`src/rtl/mem_arbiter_if.sv`:
```
// Bundle of request, response and memory-side signals around mem_arbiter.
// The slave view belongs to the arbiter. The master view belongs to whatever
// surrounds it: the two requesting ports and the memory that returns mem_rdata.
interface mem_arbiter_if #(
  parameter int ADDR_SIZE = 16,
  parameter int WORD_SIZE = 16
);
  // instruction-fetch port
  logic                 if_req;
  logic [ADDR_SIZE-1:0] if_addr;
  logic [WORD_SIZE-1:0] if_rdata;
  logic                 if_ack;
  // data port
  logic                 d_req;
  logic                 d_we;
  logic [ADDR_SIZE-1:0] d_addr;
  logic [WORD_SIZE-1:0] d_wdata;
  logic [WORD_SIZE-1:0] d_rdata;
  logic                 d_ack;
  // memory side
  logic                 mem_en;
  logic                 mem_we;
  logic [ADDR_SIZE-1:0] mem_addr;
  logic [WORD_SIZE-1:0] mem_wdata;
  logic [WORD_SIZE-1:0] mem_rdata;
  // status
  logic                 busy;
  logic                 owner;

  modport master (
    output if_req, if_addr, d_req, d_we, d_addr, d_wdata, mem_rdata,
    input  if_rdata, if_ack, d_rdata, d_ack, mem_en, mem_we, mem_addr,
           mem_wdata, busy, owner
  );

  modport slave (
    input  if_req, if_addr, d_req, d_we, d_addr, d_wdata, mem_rdata,
    output if_rdata, if_ack, d_rdata, d_ack, mem_en, mem_we, mem_addr,
           mem_wdata, busy, owner
  );
endinterface

```
`src/rtl/mem_arbiter.sv`:
```
// Two-port (fetch / data) arbiter in front of a single-ported memory with a
// fixed number of wait states. A grant captures the winning request, runs
// WAIT_STATES+1 access cycles, then pulses the owner's ack for one cycle.
// Ties are broken round-robin on the port that was served last.
module mem_arbiter #(
  parameter int ADDR_SIZE   = 16,
  parameter int WORD_SIZE   = 16,
  parameter int WAIT_STATES = 2
) (
  input logic           clock,
  input logic           reset,
  mem_arbiter_if.slave  bus
);

  localparam logic [3:0] WS_INIT = 4'(WAIT_STATES);

  typedef enum logic [1:0] {
    IDLE   = 2'd0,
    ACCESS = 2'd1,
    ACK    = 2'd2
  } state_t;

  state_t               state_reg, state_next;
  logic                 owner_reg;
  logic                 last_owner_reg;
  logic                 we_reg;
  logic [3:0]           cnt_reg;
  logic [ADDR_SIZE-1:0] addr_reg;
  logic [WORD_SIZE-1:0] wdata_reg;

  logic                 grant_valid;
  logic                 grant_port;
  logic                 last_cycle;

  // Pick the winner among the requests seen this cycle (0 = fetch, 1 = data).
  always_comb begin
    grant_valid = bus.if_req | bus.d_req;
    if (bus.if_req && bus.d_req) begin
      grant_port = ~last_owner_reg;
    end else begin
      grant_port = bus.d_req;
    end
  end

  assign last_cycle = (state_reg == ACCESS) && (cnt_reg == 4'd0);

  // State register plus the request capture, wait counter and fairness bit.
  always_ff @(posedge clock) begin
    if (reset) begin
      state_reg      <= IDLE;
      owner_reg      <= 1'b0;
      last_owner_reg <= 1'b1;
      we_reg         <= 1'b0;
      cnt_reg        <= 4'd0;
      addr_reg       <= '0;
      wdata_reg      <= '0;
    end else begin
      state_reg <= state_next;
      case (state_reg)
        IDLE: begin
          if (grant_valid) begin
            owner_reg <= grant_port;
            we_reg    <= grant_port & bus.d_we;
            addr_reg  <= grant_port ? bus.d_addr : bus.if_addr;
            wdata_reg <= grant_port ? bus.d_wdata : '0;
            cnt_reg   <= WS_INIT;
          end
        end
        ACCESS: begin
          if (cnt_reg != 4'd0) begin
            cnt_reg <= cnt_reg - 4'd1;
          end
        end
        ACK: begin
          last_owner_reg <= owner_reg;
        end
        default: begin
        end
      endcase
    end
  end

  // Next-state: requests only matter in IDLE; ACK always falls back to IDLE.
  always_comb begin
    state_next = state_reg;
    case (state_reg)
      IDLE:    if (grant_valid) state_next = ACCESS;
      ACCESS:  if (cnt_reg == 4'd0) state_next = ACK;
      ACK:     state_next = IDLE;
      default: state_next = IDLE;
    endcase
  end

  // One read-data holding register per port (0 = fetch, 1 = data); a store
  // never overwrites the data port's last loaded word.
  genvar gi;
  for (gi = 0; gi < 2; gi++) begin : g_rdata
    logic [WORD_SIZE-1:0] rdata_reg;

    // Latch memory read data on the owner's final access cycle of a load.
    always_ff @(posedge clock) begin
      if (reset) begin
        rdata_reg <= '0;
      end else if (last_cycle && (owner_reg == 1'(gi)) && !we_reg) begin
        rdata_reg <= bus.mem_rdata;
      end
    end
  end

  // Outputs decoded from state and the captured request registers only.
  always_comb begin
    bus.mem_en    = (state_reg == ACCESS);
    bus.mem_we    = last_cycle & we_reg;
    bus.mem_addr  = addr_reg;
    bus.mem_wdata = wdata_reg;
    bus.if_ack    = (state_reg == ACK) & ~owner_reg;
    bus.d_ack     = (state_reg == ACK) & owner_reg;
    bus.busy      = (state_reg != IDLE);
    bus.owner     = owner_reg;
    bus.if_rdata  = g_rdata[0].rdata_reg;
    bus.d_rdata   = g_rdata[1].rdata_reg;
  end

endmodule

```
`src/flat_wrapper.sv`:
```
// flat-port wrapper written by rule: the top's interface ports become plain ports
module mem_arbiter_flat 
#(
  parameter int ADDR_SIZE   = 16,
  parameter int WORD_SIZE   = 16,
  parameter int WAIT_STATES = 2
)
  (clock, reset, bus_if_req, bus_if_addr, bus_d_req, bus_d_we, bus_d_addr, bus_d_wdata, bus_mem_rdata, bus_if_rdata, bus_if_ack, bus_d_rdata, bus_d_ack, bus_mem_en, bus_mem_we, bus_mem_addr, bus_mem_wdata, bus_busy, bus_owner);
  mem_arbiter_if #(.ADDR_SIZE(ADDR_SIZE), .WORD_SIZE(WORD_SIZE)) bus_i ();
  input logic clock;
  input logic reset;
  input wire logic [$bits(bus_i.if_req)-1:0] bus_if_req;
  input wire logic [$bits(bus_i.if_addr)-1:0] bus_if_addr;
  input wire logic [$bits(bus_i.d_req)-1:0] bus_d_req;
  input wire logic [$bits(bus_i.d_we)-1:0] bus_d_we;
  input wire logic [$bits(bus_i.d_addr)-1:0] bus_d_addr;
  input wire logic [$bits(bus_i.d_wdata)-1:0] bus_d_wdata;
  input wire logic [$bits(bus_i.mem_rdata)-1:0] bus_mem_rdata;
  output wire logic [$bits(bus_i.if_rdata)-1:0] bus_if_rdata;
  output wire logic [$bits(bus_i.if_ack)-1:0] bus_if_ack;
  output wire logic [$bits(bus_i.d_rdata)-1:0] bus_d_rdata;
  output wire logic [$bits(bus_i.d_ack)-1:0] bus_d_ack;
  output wire logic [$bits(bus_i.mem_en)-1:0] bus_mem_en;
  output wire logic [$bits(bus_i.mem_we)-1:0] bus_mem_we;
  output wire logic [$bits(bus_i.mem_addr)-1:0] bus_mem_addr;
  output wire logic [$bits(bus_i.mem_wdata)-1:0] bus_mem_wdata;
  output wire logic [$bits(bus_i.busy)-1:0] bus_busy;
  output wire logic [$bits(bus_i.owner)-1:0] bus_owner;
  assign bus_i.if_req = bus_if_req;
  assign bus_i.if_addr = bus_if_addr;
  assign bus_i.d_req = bus_d_req;
  assign bus_i.d_we = bus_d_we;
  assign bus_i.d_addr = bus_d_addr;
  assign bus_i.d_wdata = bus_d_wdata;
  assign bus_i.mem_rdata = bus_mem_rdata;
  assign bus_if_rdata = bus_i.if_rdata;
  assign bus_if_ack = bus_i.if_ack;
  assign bus_d_rdata = bus_i.d_rdata;
  assign bus_d_ack = bus_i.d_ack;
  assign bus_mem_en = bus_i.mem_en;
  assign bus_mem_we = bus_i.mem_we;
  assign bus_mem_addr = bus_i.mem_addr;
  assign bus_mem_wdata = bus_i.mem_wdata;
  assign bus_busy = bus_i.busy;
  assign bus_owner = bus_i.owner;
  mem_arbiter #(.ADDR_SIZE(ADDR_SIZE), .WORD_SIZE(WORD_SIZE), .WAIT_STATES(WAIT_STATES)) u_core (.clock(clock), .reset(reset), .bus(bus_i));
endmodule
```
`config.mk`:
```
export PLATFORM = asap7
export DESIGN_NAME = mem_arbiter_flat
export DESIGN_NICKNAME = d
export VERILOG_FILES = /design/src/rtl/mem_arbiter_if.sv /design/src/rtl/mem_arbiter.sv /design/src/flat_wrapper.sv
export SDC_FILE = /design/constraint.sdc
export NUM_CORES = 1
export LEC_CHECK = 0
export BUFFER_PORTS_ARGS = -buffer_cell BUFx4_ASAP7_75t_R
export CAP_MARGIN = 20
export CORE_MARGIN = 1.2
export CORE_UTILIZATION = 45
export CORNER = TC
export DETAILED_ROUTE_END_ITERATION = 10
export GPL_TIMING_DRIVEN = 0
export PLACE_DENSITY_LB_ADDON = 0.3
export SLEW_MARGIN = 10
export SYNTH_ARGS = -nofsm -noshare
export SYNTH_HDL_FRONTEND = slang
export SYNTH_SLANG_ARGS = --single-unit
```
`constraint.sdc`:
```
# times in ps, capacitances in fF
create_clock -name clock -period 740 [get_ports clock]
set_clock_uncertainty 15 [all_clocks]
set_input_delay 37 -clock clock [delete_from_list [all_inputs] [get_ports clock]]
set_output_delay 37 -clock clock [all_outputs]
set_load 0.5 [all_outputs]
```
==> impl_metrics.tcl, run 1 <==
set metrics [dict create \
    synth.avg_cell_area_um2 0.124 \
    grt_overflow 0 \
    via_per_inst 5.93 \
    initial_core_util 0.467 \
    critPathTopFamily "buffers and inverters" \
    rows 37 \
    cp_num_buf_inv 3 \
    die_x_um 12.7 \
    fmax_mhz 2990 \
    die_height_um 12.7 \
    port_buffers 137 \
    vias 4030 \
    crit_path_max_fanout 6 \
    dieArea_um2 162 \
    setup_violations 0 \
    slowest_delay_ps 69 \
    drive_gt1_frac 0.662 \
    ctsLongestPathBuffers 2 \
    drt_iter0_markers 54 \
    worst_pin_slew_ps 66.3 \
    seq_power_share 0.453 \
    cp-start-kind "flip-flop" \
    setup_tns_ps 0 \
    slowest_stage "DFFHQNx1" \
    drc 0 \
    worstSkewPairLatency_ps 63 \
    worstHoldPathType "in2reg" \
    synth-xor-area-share 0 \
    critical_path_class "reg2out" \
    maxCapViolCount 0 \
    power_density_nw_per_um2 4270 \
    numCtsBuffers 9 \
    period_share 0.452 \
    worst_ir_drop_vdd_mv 1.68 \
    hold_ws_ps 5.09 \
    synthAdderAreaFrac 0 \
    htreeDepth 3 \
    cp-end-kind "output port" \
    grt_max_degree 12 \
    hold_viol_final 0 \
    synth_comb_area_leader "compound AO/OA/AOI/OAI gates" \
    dpl_cell_area_um2 64.0 \
    synthSimpleGateAreaFrac 0.204 \
    pwr-share-clk 0.227 \
    status "completed" \
    post_synth_inst_count 387 \
    path_clk_slew_ps 34 \
    clockRootBuffer "BUFx2" \
    arrival_ps 282 \
    min_period_ps 334 \
    slew-limit-headroom 0.793 \
    clock_sinks 73 \
    coreArea_um2 102 \
    first_pass_iters 3 \
    antenna_left 0 \
    grt_pass1_vias 3917 \
    design_area_um2 70.3 \
    cp_cell_sequence "INVx1 -> NAND2x1 -> INVx2 -> AND4x1 -> BUFx4" \
    syn_to_final_growth_pct 46.7 \
    wire_per_inst_um 1.73 \
    intPower_uw 221 \
    synth-seq-cells 73 \
    p_sw_frac 0.265 \
    p_switching_uw 79.6 \
    layout.nets 670 \
    worst_ep_required_time_ps 688 \
    power.combinational.fraction 0.320 \
    cts_tree "built" \
    insertedDiodeCount 0 \
    fillers 520 \
    drv_slew 0 \
    hpwl_um 870 \
    yosysWarningCount 1 \
    rsz0062_at_grt "false" \
    synth.cell_area_um2 47.9 \
    syn-num-nets 456 \
    ys_seq_area_frac 0.444 \
    grt_use_total 0.0861 \
    synth_compound_area_frac 0.240 \
    place_congestion 0.564 \
    io_pins 139 \
    synth_cell_types 23 \
    wirelength_um 1170 \
    p_leak_uw 0.0735 \
    grt_pass1_wl_um 1820 \
]
cells in the final DEF (no fill, tap or decap), drive strengths merged:
cell / synthesis / routed
BUF: 23 / 241
INV: 77 / 78
DFFHQN: 73 / 73
OA21: 51 / 51
AND2: 34 / 34
OA211: 34 / 34
OR2: 31 / 31
AND3: 21 / 21
AO21: 18 / 18
OR3: 5 / 5
AND4: 4 / 4
NAND2: 3 / 3
AOI21: 3 / 3
OR4: 3 / 3
NOR2: 2 / 2
AND5: 2 / 2
OAI21: 2 / 2
AOI22: 1 / 1
per-stage QoR:
| stage | util | cells | setup WS [ps] | total power [uW] |
|---|---|---|---|---|
| 3_3_place_gp | 0.625 | 598 | 461 | 229 |
| 2_1_floorplan | - | 387 | 478 | 197 |
| 6_report | 0.686 | 680 | 406 | 300 |
| 4_1_cts | 0.670 | 658 | 404 | 298 |
| 3_5_place_dp | 0.625 | 598 | 459 | 230 |
| 5_1_grt | 0.686 | 680 | 391 | 309 |
tightest hold or removal path, cell delays in order:
cell	delay, ps
BUFx2	13
BUFx2	24
OR3x1	19
NAND2x1	8
per-layer routing:
metal  wire length (um)  up-vias  GRT usage
M6                    0        2          0
M5                   61        2     0.0378
M4                  133       74     0.0479
M3                  531      237      0.158
M2                  446     2033      0.182
M1                    -     1682          -
M7                    0        -          0
cell usage after synthesis (all sizes together):
master   n  share of area
INV     77          0.071
DFFHQN  73           0.44
OA21    51           0.11
AND2    34          0.062
OA211   34          0.083
OR2     31          0.057
BUF     23          0.041
AND3    21          0.038
AO21    18          0.033
OR3      5         0.0091
AND4     4         0.0091
AOI21    3         0.0073
NAND2    3         0.0055
OR4      3         0.0070
AND5     2          0.012
NOR2     2         0.0037
OAI21    2         0.0049
AOI22    1         0.0030
layout make-up:
cell class	count	area, um2	area share
plain buffers	23	1.98	0.0282
clock buffers	15	1.36	0.0193
clock inverters	1	0.0729	0.00104
inverters	77	3.41	0.0485
multi-input cells	214	21.2	0.302
flip-flops and latches	73	21.3	0.303
well taps	74	2.16	0.0307
repair buffers	203	18.8	0.267
power groups by stage:
stage,sequential [uW],clock [uW],combinational [uW]
6_report,136,68.1,96.1
5_1_grt,137,71.7,101
4_1_cts,136,68.4,93.3
3_5_place_dp,142,0,88.7
3_3_place_gp,141,0,87.9
2_1_floorplan,141,0,55.8
cells by family (layout without fill, tap and decap cells):
family / after synthesis / count (layout)
AO/OA/AOI/OAI: 109 / 109
buffers and inverters: 100 / 319
flip-flops: 73 / 73
AND/OR/NAND/NOR: 105 / 105
path summary, 6_finish.rpt:
check,depth (start not counted),from,slack (ps),end
setup / recovery,5,u_core.state_reg[0]$_SDFFE_PP0P_,406,bus_mem_we
hold / removal,4,reset,5,u_core.cnt_reg[0]$_SDFFE_PP0P_
setup reg to reg,7,u_core.state_reg[1]$_SDFFE_PP0P_,436,u_core.bus.mem_addr[2]$_SDFFE_PP0P_
hold reg to reg,1,u_core.cnt_reg[3]$_SDFFE_PP0P_,49,u_core.state_reg[1]$_SDFFE_PP0P_
what timing repair did:
item | 4_1_cts | 5_1_grt
hold endpoints to repair | 59 | 14
hold buffers | 44 | 22
gates resized for setup | 0 | 0
setup buffers | 0 | 0
No activity file was read; power rests on OpenSTA's default activity.
==> inputs of run 2 (changes only) <==
==> constraint.sdc (replaced) <==
# times in ps, capacitances in fF
create_clock -name clock -period 330 [get_ports clock]
set_clock_uncertainty 15 [all_clocks]
set_input_delay 16.5 -clock clock [delete_from_list [all_inputs] [get_ports clock]]
set_output_delay 16.5 -clock clock [all_outputs]
set_load 0.5 [all_outputs]
==> run 2 against run 1 <==
  * Clock power increased by 120%
  * Sequential power increased by 120%
  * Power increased by 130%
  * Worst setup slack got worse by 390 ps
==> impl_metrics.tcl, run 2 (synthesis gave the netlist of run 1 again) <==
set metrics [dict create \
    status "completed" \
    hpwl_um 870 \
    rsz0062_at_grt "false" \
    grt_pass1_wl_um 2010 \
    via_per_inst 5.92 \
    min_from "reset" \
    ctsLongestPathBuffers 2 \
    layout.nets 741 \
    setup_violations 0 \
    slowest_delay_ps 70 \
    fmax_mhz 3170 \
    maxCapViolCount 0 \
    arrival_ps 284 \
    crit_path_max_fanout 6 \
    wire_per_inst_um 1.73 \
    rr_startpoint "u_core.state_reg[1]$_SDFFE_PP0P_" \
    grt_pass1_vias 4335 \
    first_pass_iters 4 \
    final_common_cell "BUFx2" \
    cp-startpoint "u_core.state_reg[0]$_SDFFE_PP0P_" \
    grt_overflow 0 \
    path_clk_slew_ps 35 \
    hold_viol_final 0 \
    postCtsSetupRepairBufs 0 \
    vias 4445 \
    rows 37 \
    drc 0 \
    clockRootBuffer "BUFx2" \
    final_cell_mix "BUFx2 (166), BUFx4 (137), INVx1 (74)" \
    period_share 0.956 \
    insertedDiodeCount 0 \
    drive_gt1_frac 0.697 \
    worstSkewPairLatency_ps 64 \
    cp_cell_sequence "INVx1 -> NAND2x1 -> INVx2 -> AND4x1 -> BUFx4" \
    die_x_um 12.7 \
    initial_core_util 0.467 \
    min_period_ps 316 \
    coreArea_um2 102 \
    power_density_nw_per_um2 9150 \
    critical_path_class "reg2out" \
    io_pins 139 \
    numCtsBuffers 9 \
    drt_iter0_markers 89 \
    grt_max_degree 12 \
    worst_ir_drop_vdd_mv 3.57 \
    worst_ep_required_time_ps 299 \
    dieArea_um2 162 \
    cp-end-kind "output port" \
    port_buffers 137 \
    cts_tree "built" \
    place_congestion 0.564 \
    htreeDepth 3 \
    p_leak_uw 0.0786 \
    antenna_left 0 \
    setup_tns_ps 0 \
    worstHoldPathType "in2reg" \
    die_height_um 12.7 \
    reg2reg_slack_ps 26 \
    clock_sinks 73 \
    grt_use_total 0.0949 \
    slew-limit-headroom 0.793 \
    cp-start-kind "flip-flop" \
    drv_slew 0 \
    worst_pin_slew_ps 66.3 \
    syn_to_final_growth_pct 57.5 \
    place_ws_ps 48.8 \
    wirelength_um 1300 \
    slowest_stage "DFFHQNx1" \
    timing.final.ws_setup_ps 14.4 \
]
run 2: per-stage QoR:
stage | hold slack (ps) | power (uW) | util | instance area, um2 | cells
floorplan | 20.0 | 441 | - | 47.9 | 387
global placement | 26.9 | 514 | 0.625 | 64.0 | 598
detailed placement | 27.9 | 516 | 0.625 | 64.0 | 598
CTS | -3.59 | 687 | 0.727 | 74.5 | 738
global route | 1.43 | 710 | 0.736 | 75.5 | 751
finish | 5.39 | 691 | 0.736 | 75.5 | 751
run 2: worst paths after layout:
check	end	cells past startpoint
worst max-delay path	bus_mem_we	5
worst min-delay path	u_core.state_reg[0]$_SDFFE_PP0P_	5
worst max register to register	u_core.bus.mem_addr[2]$_SDFFE_PP0P_	7
worst min register to register	u_core.state_reg[1]$_SDFFE_PP0P_	1
run 2: layout make-up:
class                      count  area (um2)
clock buffer                  15        1.36
clock inverter                 1      0.0729
tap                           74        2.16
timing repair buffer         274        24.0
sequential                    73        21.3
inverter                      77        3.41
buffer                        23        1.98
fill                         501        27.0
multi-input combinational    214        21.2
run 2: routing by layer:
layer	vias to the layer above	track usage	wire [um]
M4	78	0.0486	145
M7	-	0	0
M1	1824	-	-
M6	0	0	0
M2	2282	0.190	467
M5	0	0.0393	73
M3	261	0.188	611
run 2: power by group:
group	total, uW	leakage (uW)	switching (uW)	internal [uW]
Clock	153	0.00154	89.7	63.4
Combinational	232	0.0608	85.5	147
Sequential	305	0.0163	8.83	297
Total	691	0.0786	184	507
run 2: what timing repair did:
action                                  CTS  global route
hold endpoints to repair                 69            13
hold buffers                            124            13
endpoints found under the setup margin    0             0
resized for setup                         0             0
run 2: worst max-delay path, delay by kind of cell, from the launching register on:
family                 cells  cell delay, ps
buffers and inverters      3              85
DFF                        1              70
and+or+nand+nor            2              64
==> inputs of run 3 (changes only) <==
--- a/config.mk
+++ b/config.mk
@@ -5,6 +5,7 @@
 export SDC_FILE = /design/constraint.sdc
 export NUM_CORES = 1
 export LEC_CHECK = 0
+export ABC_AREA = 1
 export BUFFER_PORTS_ARGS = -buffer_cell BUFx4_ASAP7_75t_R
 export CAP_MARGIN = 20
 export CORE_MARGIN = 1.2
@@ -13,6 +14,7 @@
 export DETAILED_ROUTE_END_ITERATION = 10
 export GPL_TIMING_DRIVEN = 0
 export PLACE_DENSITY_LB_ADDON = 0.3
+export REMOVE_ABC_BUFFERS = 1
 export SLEW_MARGIN = 10
 export SYNTH_ARGS = -nofsm -noshare
 export SYNTH_HDL_FRONTEND = slang
==> run 3 against run 2 <==
  * Via count is 1.8% lower
  * Core utilization fell by 3.7 points
  * Register-to-register slack lost 4 ps
  * Worst hold slack worse by 2.2 ps
  * Global-route usage decreased by 1.1 points
  * Power increased by 6.5%
  * Maximum frequency increased by 2.6%
  * Critical path depth did not move
  * Sequential share of layout area is 1.4 points lower
  * Sequential power rose by 5%
  * Synthesized area rose by 11%
  * Highest routed layer unchanged
==> impl_metrics.tcl, run 3 <==
set metrics [dict create \
    cp-startpoint "u_core.cnt_reg[0]$_SDFFE_PP0P_" \
    final_common_cell "BUFx2" \
    reg2reg_slack_ps 22 \
    via_per_inst 5.51 \
    post_synth_inst_count 437 \
    grt_max_degree 40 \
    yosysWarningCount 1 \
    arrival_ps 350 \
    die_x_um 13.3 \
    grt_use_total 0.0837 \
    rsz0062_at_grt "false" \
    vias 4364 \
    critical_path_class "reg2reg" \
    postCtsSetupRepairBufs 0 \
    ys_seq_area_frac 0.400 \
    drv_slew 0 \
    maxCapViolCount 0 \
    m2Wirelength_um 426 \
    insertedDiodeCount 0 \
    hold-path-cell-count 5 \
    cp-start-kind "flip-flop" \
    highest_layer "M5" \
    die_height_um 13.3 \
    htreeDepth 3 \
    drt_iter0_markers 82 \
    min_period_ps 308 \
    wirelength_um 1200 \
    layout.nets 779 \
    setup_violations 0 \
    path_clk_slew_ps 23 \
    cts_tree "built" \
    drive_gt1_frac 0.518 \
    clockRootBuffer "BUFx4" \
    status "completed" \
    worstHoldPathType "in2reg" \
    synth_cell_types 24 \
    finalPower_uw 735 \
    slew-limit-headroom 0.519 \
    fmax_mhz 3250 \
    io_pins 139 \
    hpwl_um 799 \
    netlist.area_leader.share 0.400 \
    grt_overflow 0 \
    p_leak_uw 0.0766 \
    syn_to_final_growth_pct 49.5 \
    worst_pin_slew_ps 154 \
    cp-end-kind "flip-flop" \
    worstSkewPairLatency_ps 61 \
    grt_pass1_vias 4510 \
    wire_per_inst_um 1.51 \
    period_share 0.932 \
    final_cell_mix "BUFx2 (149), BUFx4 (147), INVx1 (87)" \
    synth-seq-cells 73 \
    coreArea_um2 114 \
    antenna_left 0 \
    hold_ws_ps 3.16 \
    synthArstFlopShare 0 \
    crit_path_max_fanout 32 \
    r2r_end "u_core.bus.if_rdata[11]$_SDFFE_PP0P_" \
    min_to "u_core.bus.if_rdata[3]$_SDFFE_PP0P_" \
    synth.avg_cell_area_um2 0.122 \
    synth_most_common_cell "INVx1" \
    worst_ir_drop_vdd_mv 4.45 \
    synth_area_leader_cell "DFFHQNx1" \
    numCtsBuffers 9 \
    synth_area_leaders "DFFHQNx1 (40%), AOI21x1 (8.6%), NAND2x1 (8.6%)" \
    rows 39 \
    synth_flop_cell "DFFHQNx1" \
    drc 0 \
    initial_core_util 0.467 \
    place_congestion 0.525 \
    min_from "bus_mem_rdata[3]" \
    grt_pass1_wl_um 1960 \
    dr_wl_m3_um 570 \
    worst_ep_required_time_ps 373 \
    dieArea_um2 176 \
    clock_sinks 73 \
    power_density_nw_per_um2 9250 \
    wl_m4_um 140 \
    hold_viol_final 0 \
    rr_startpoint "u_core.cnt_reg[0]$_SDFFE_PP0P_" \
    synth.cell_area_um2 53.2 \
    r2r_cells 5 \
    first_pass_iters 3 \
    port_buffers 138 \
    synth_common_cells "INVx1 (88), DFFHQNx1 (73), NAND2x1 (52), AOI21x1 (39), NOR2x1 (36)" \
    ctsLongestPathBuffers 2 \
]
-- run 3: through the flow --
step / cells / setup slack, ps / setup TNS [ps] / instance area [um2] / util
floorplan: 412 / 14.1 / 0 / 50.5 / -
global placement: 628 / -66.8 / -2358 / 66.8 / 0.588
detailed placement: 629 / -27.3 / -90.5 / 67.2 / 0.591
CTS: 775 / 1.34 / 0 / 78.2 / 0.688
global route: 792 / 10.1 / 0 / 79.5 / 0.699
finish: 792 / 22.5 / 0 / 79.5 / 0.699
-- run 3: timing repair --
item	in CTS	in global routing
endpoints found under the setup margin	5	4
hold buffers	131	17
resized for setup	1	2
hold endpoints to repair	66	17
-- run 3: layer usage --
layer | vias to the layer above | track usage
M5 | 0 | 0.0342
M3 | 247 | 0.168
M7 | - | 0
M6 | 0 | 0
M4 | 76 | 0.0486
M2 | 2181 | 0.159
M1 | 1860 | -
-- run 3: cells by family after synthesis --
group,Yosys count,share of synthesized area
and+or+nand+nor,139,0.247
buffers and inverters,115,0.125
AOI/OAI and AO/OA,109,0.224
DFF,73,0.400
xor gates and xnor gates,1,0.00302
-- run 3: critical path: stages, from the launching register on --
cell and delay, ps:
DFFHQNx1 80, NAND2x1 39, NOR2x2 31, NAND3x2 67
AND2x2 43, NOR2x1 12
-- run 3: worst max-delay path by stage --
| stage | end | slack, ps | cells after the start |
|---|---|---|---|
| floorplan | u_core.cnt_reg[0]$_SDFFE_PP0P_ | 14 | 6 |
| global placement | u_core.bus.if_rdata[10]$_SDFFE_PP0P_ | -67 | 4 |
| detailed placement | u_core.cnt_reg[0]$_SDFFE_PP0P_ | -27 | 6 |
| CTS | u_core.cnt_reg[3]$_SDFFE_PP0P_ | 1 | 6 |
| global route | u_core.cnt_reg[3]$_SDFFE_PP0P_ | 10 | 6 |
| finish | u_core.bus.if_rdata[11]$_SDFFE_PP0P_ | 22 | 5 |
-- run 3: power by group --
part           leakage [uW]  switching [uW]  internal (uW)
sequential           0.0162            17.5            303
clock               0.00171            89.7           71.0
combinational        0.0586             113            142
-- run 3: final cells by class --
cell class / count / area [um2]
Inverter: 90 / 4.02
Clock inverter: 2 / 0.146
Fill cell: 512 / 34.2
Tap cell: 78 / 2.27
Clock buffer: 13 / 1.34
Timing Repair Buffer: 287 / 25.2
Sequential cell: 73 / 21.3
Multi-Input combinational cell: 249 / 25.2
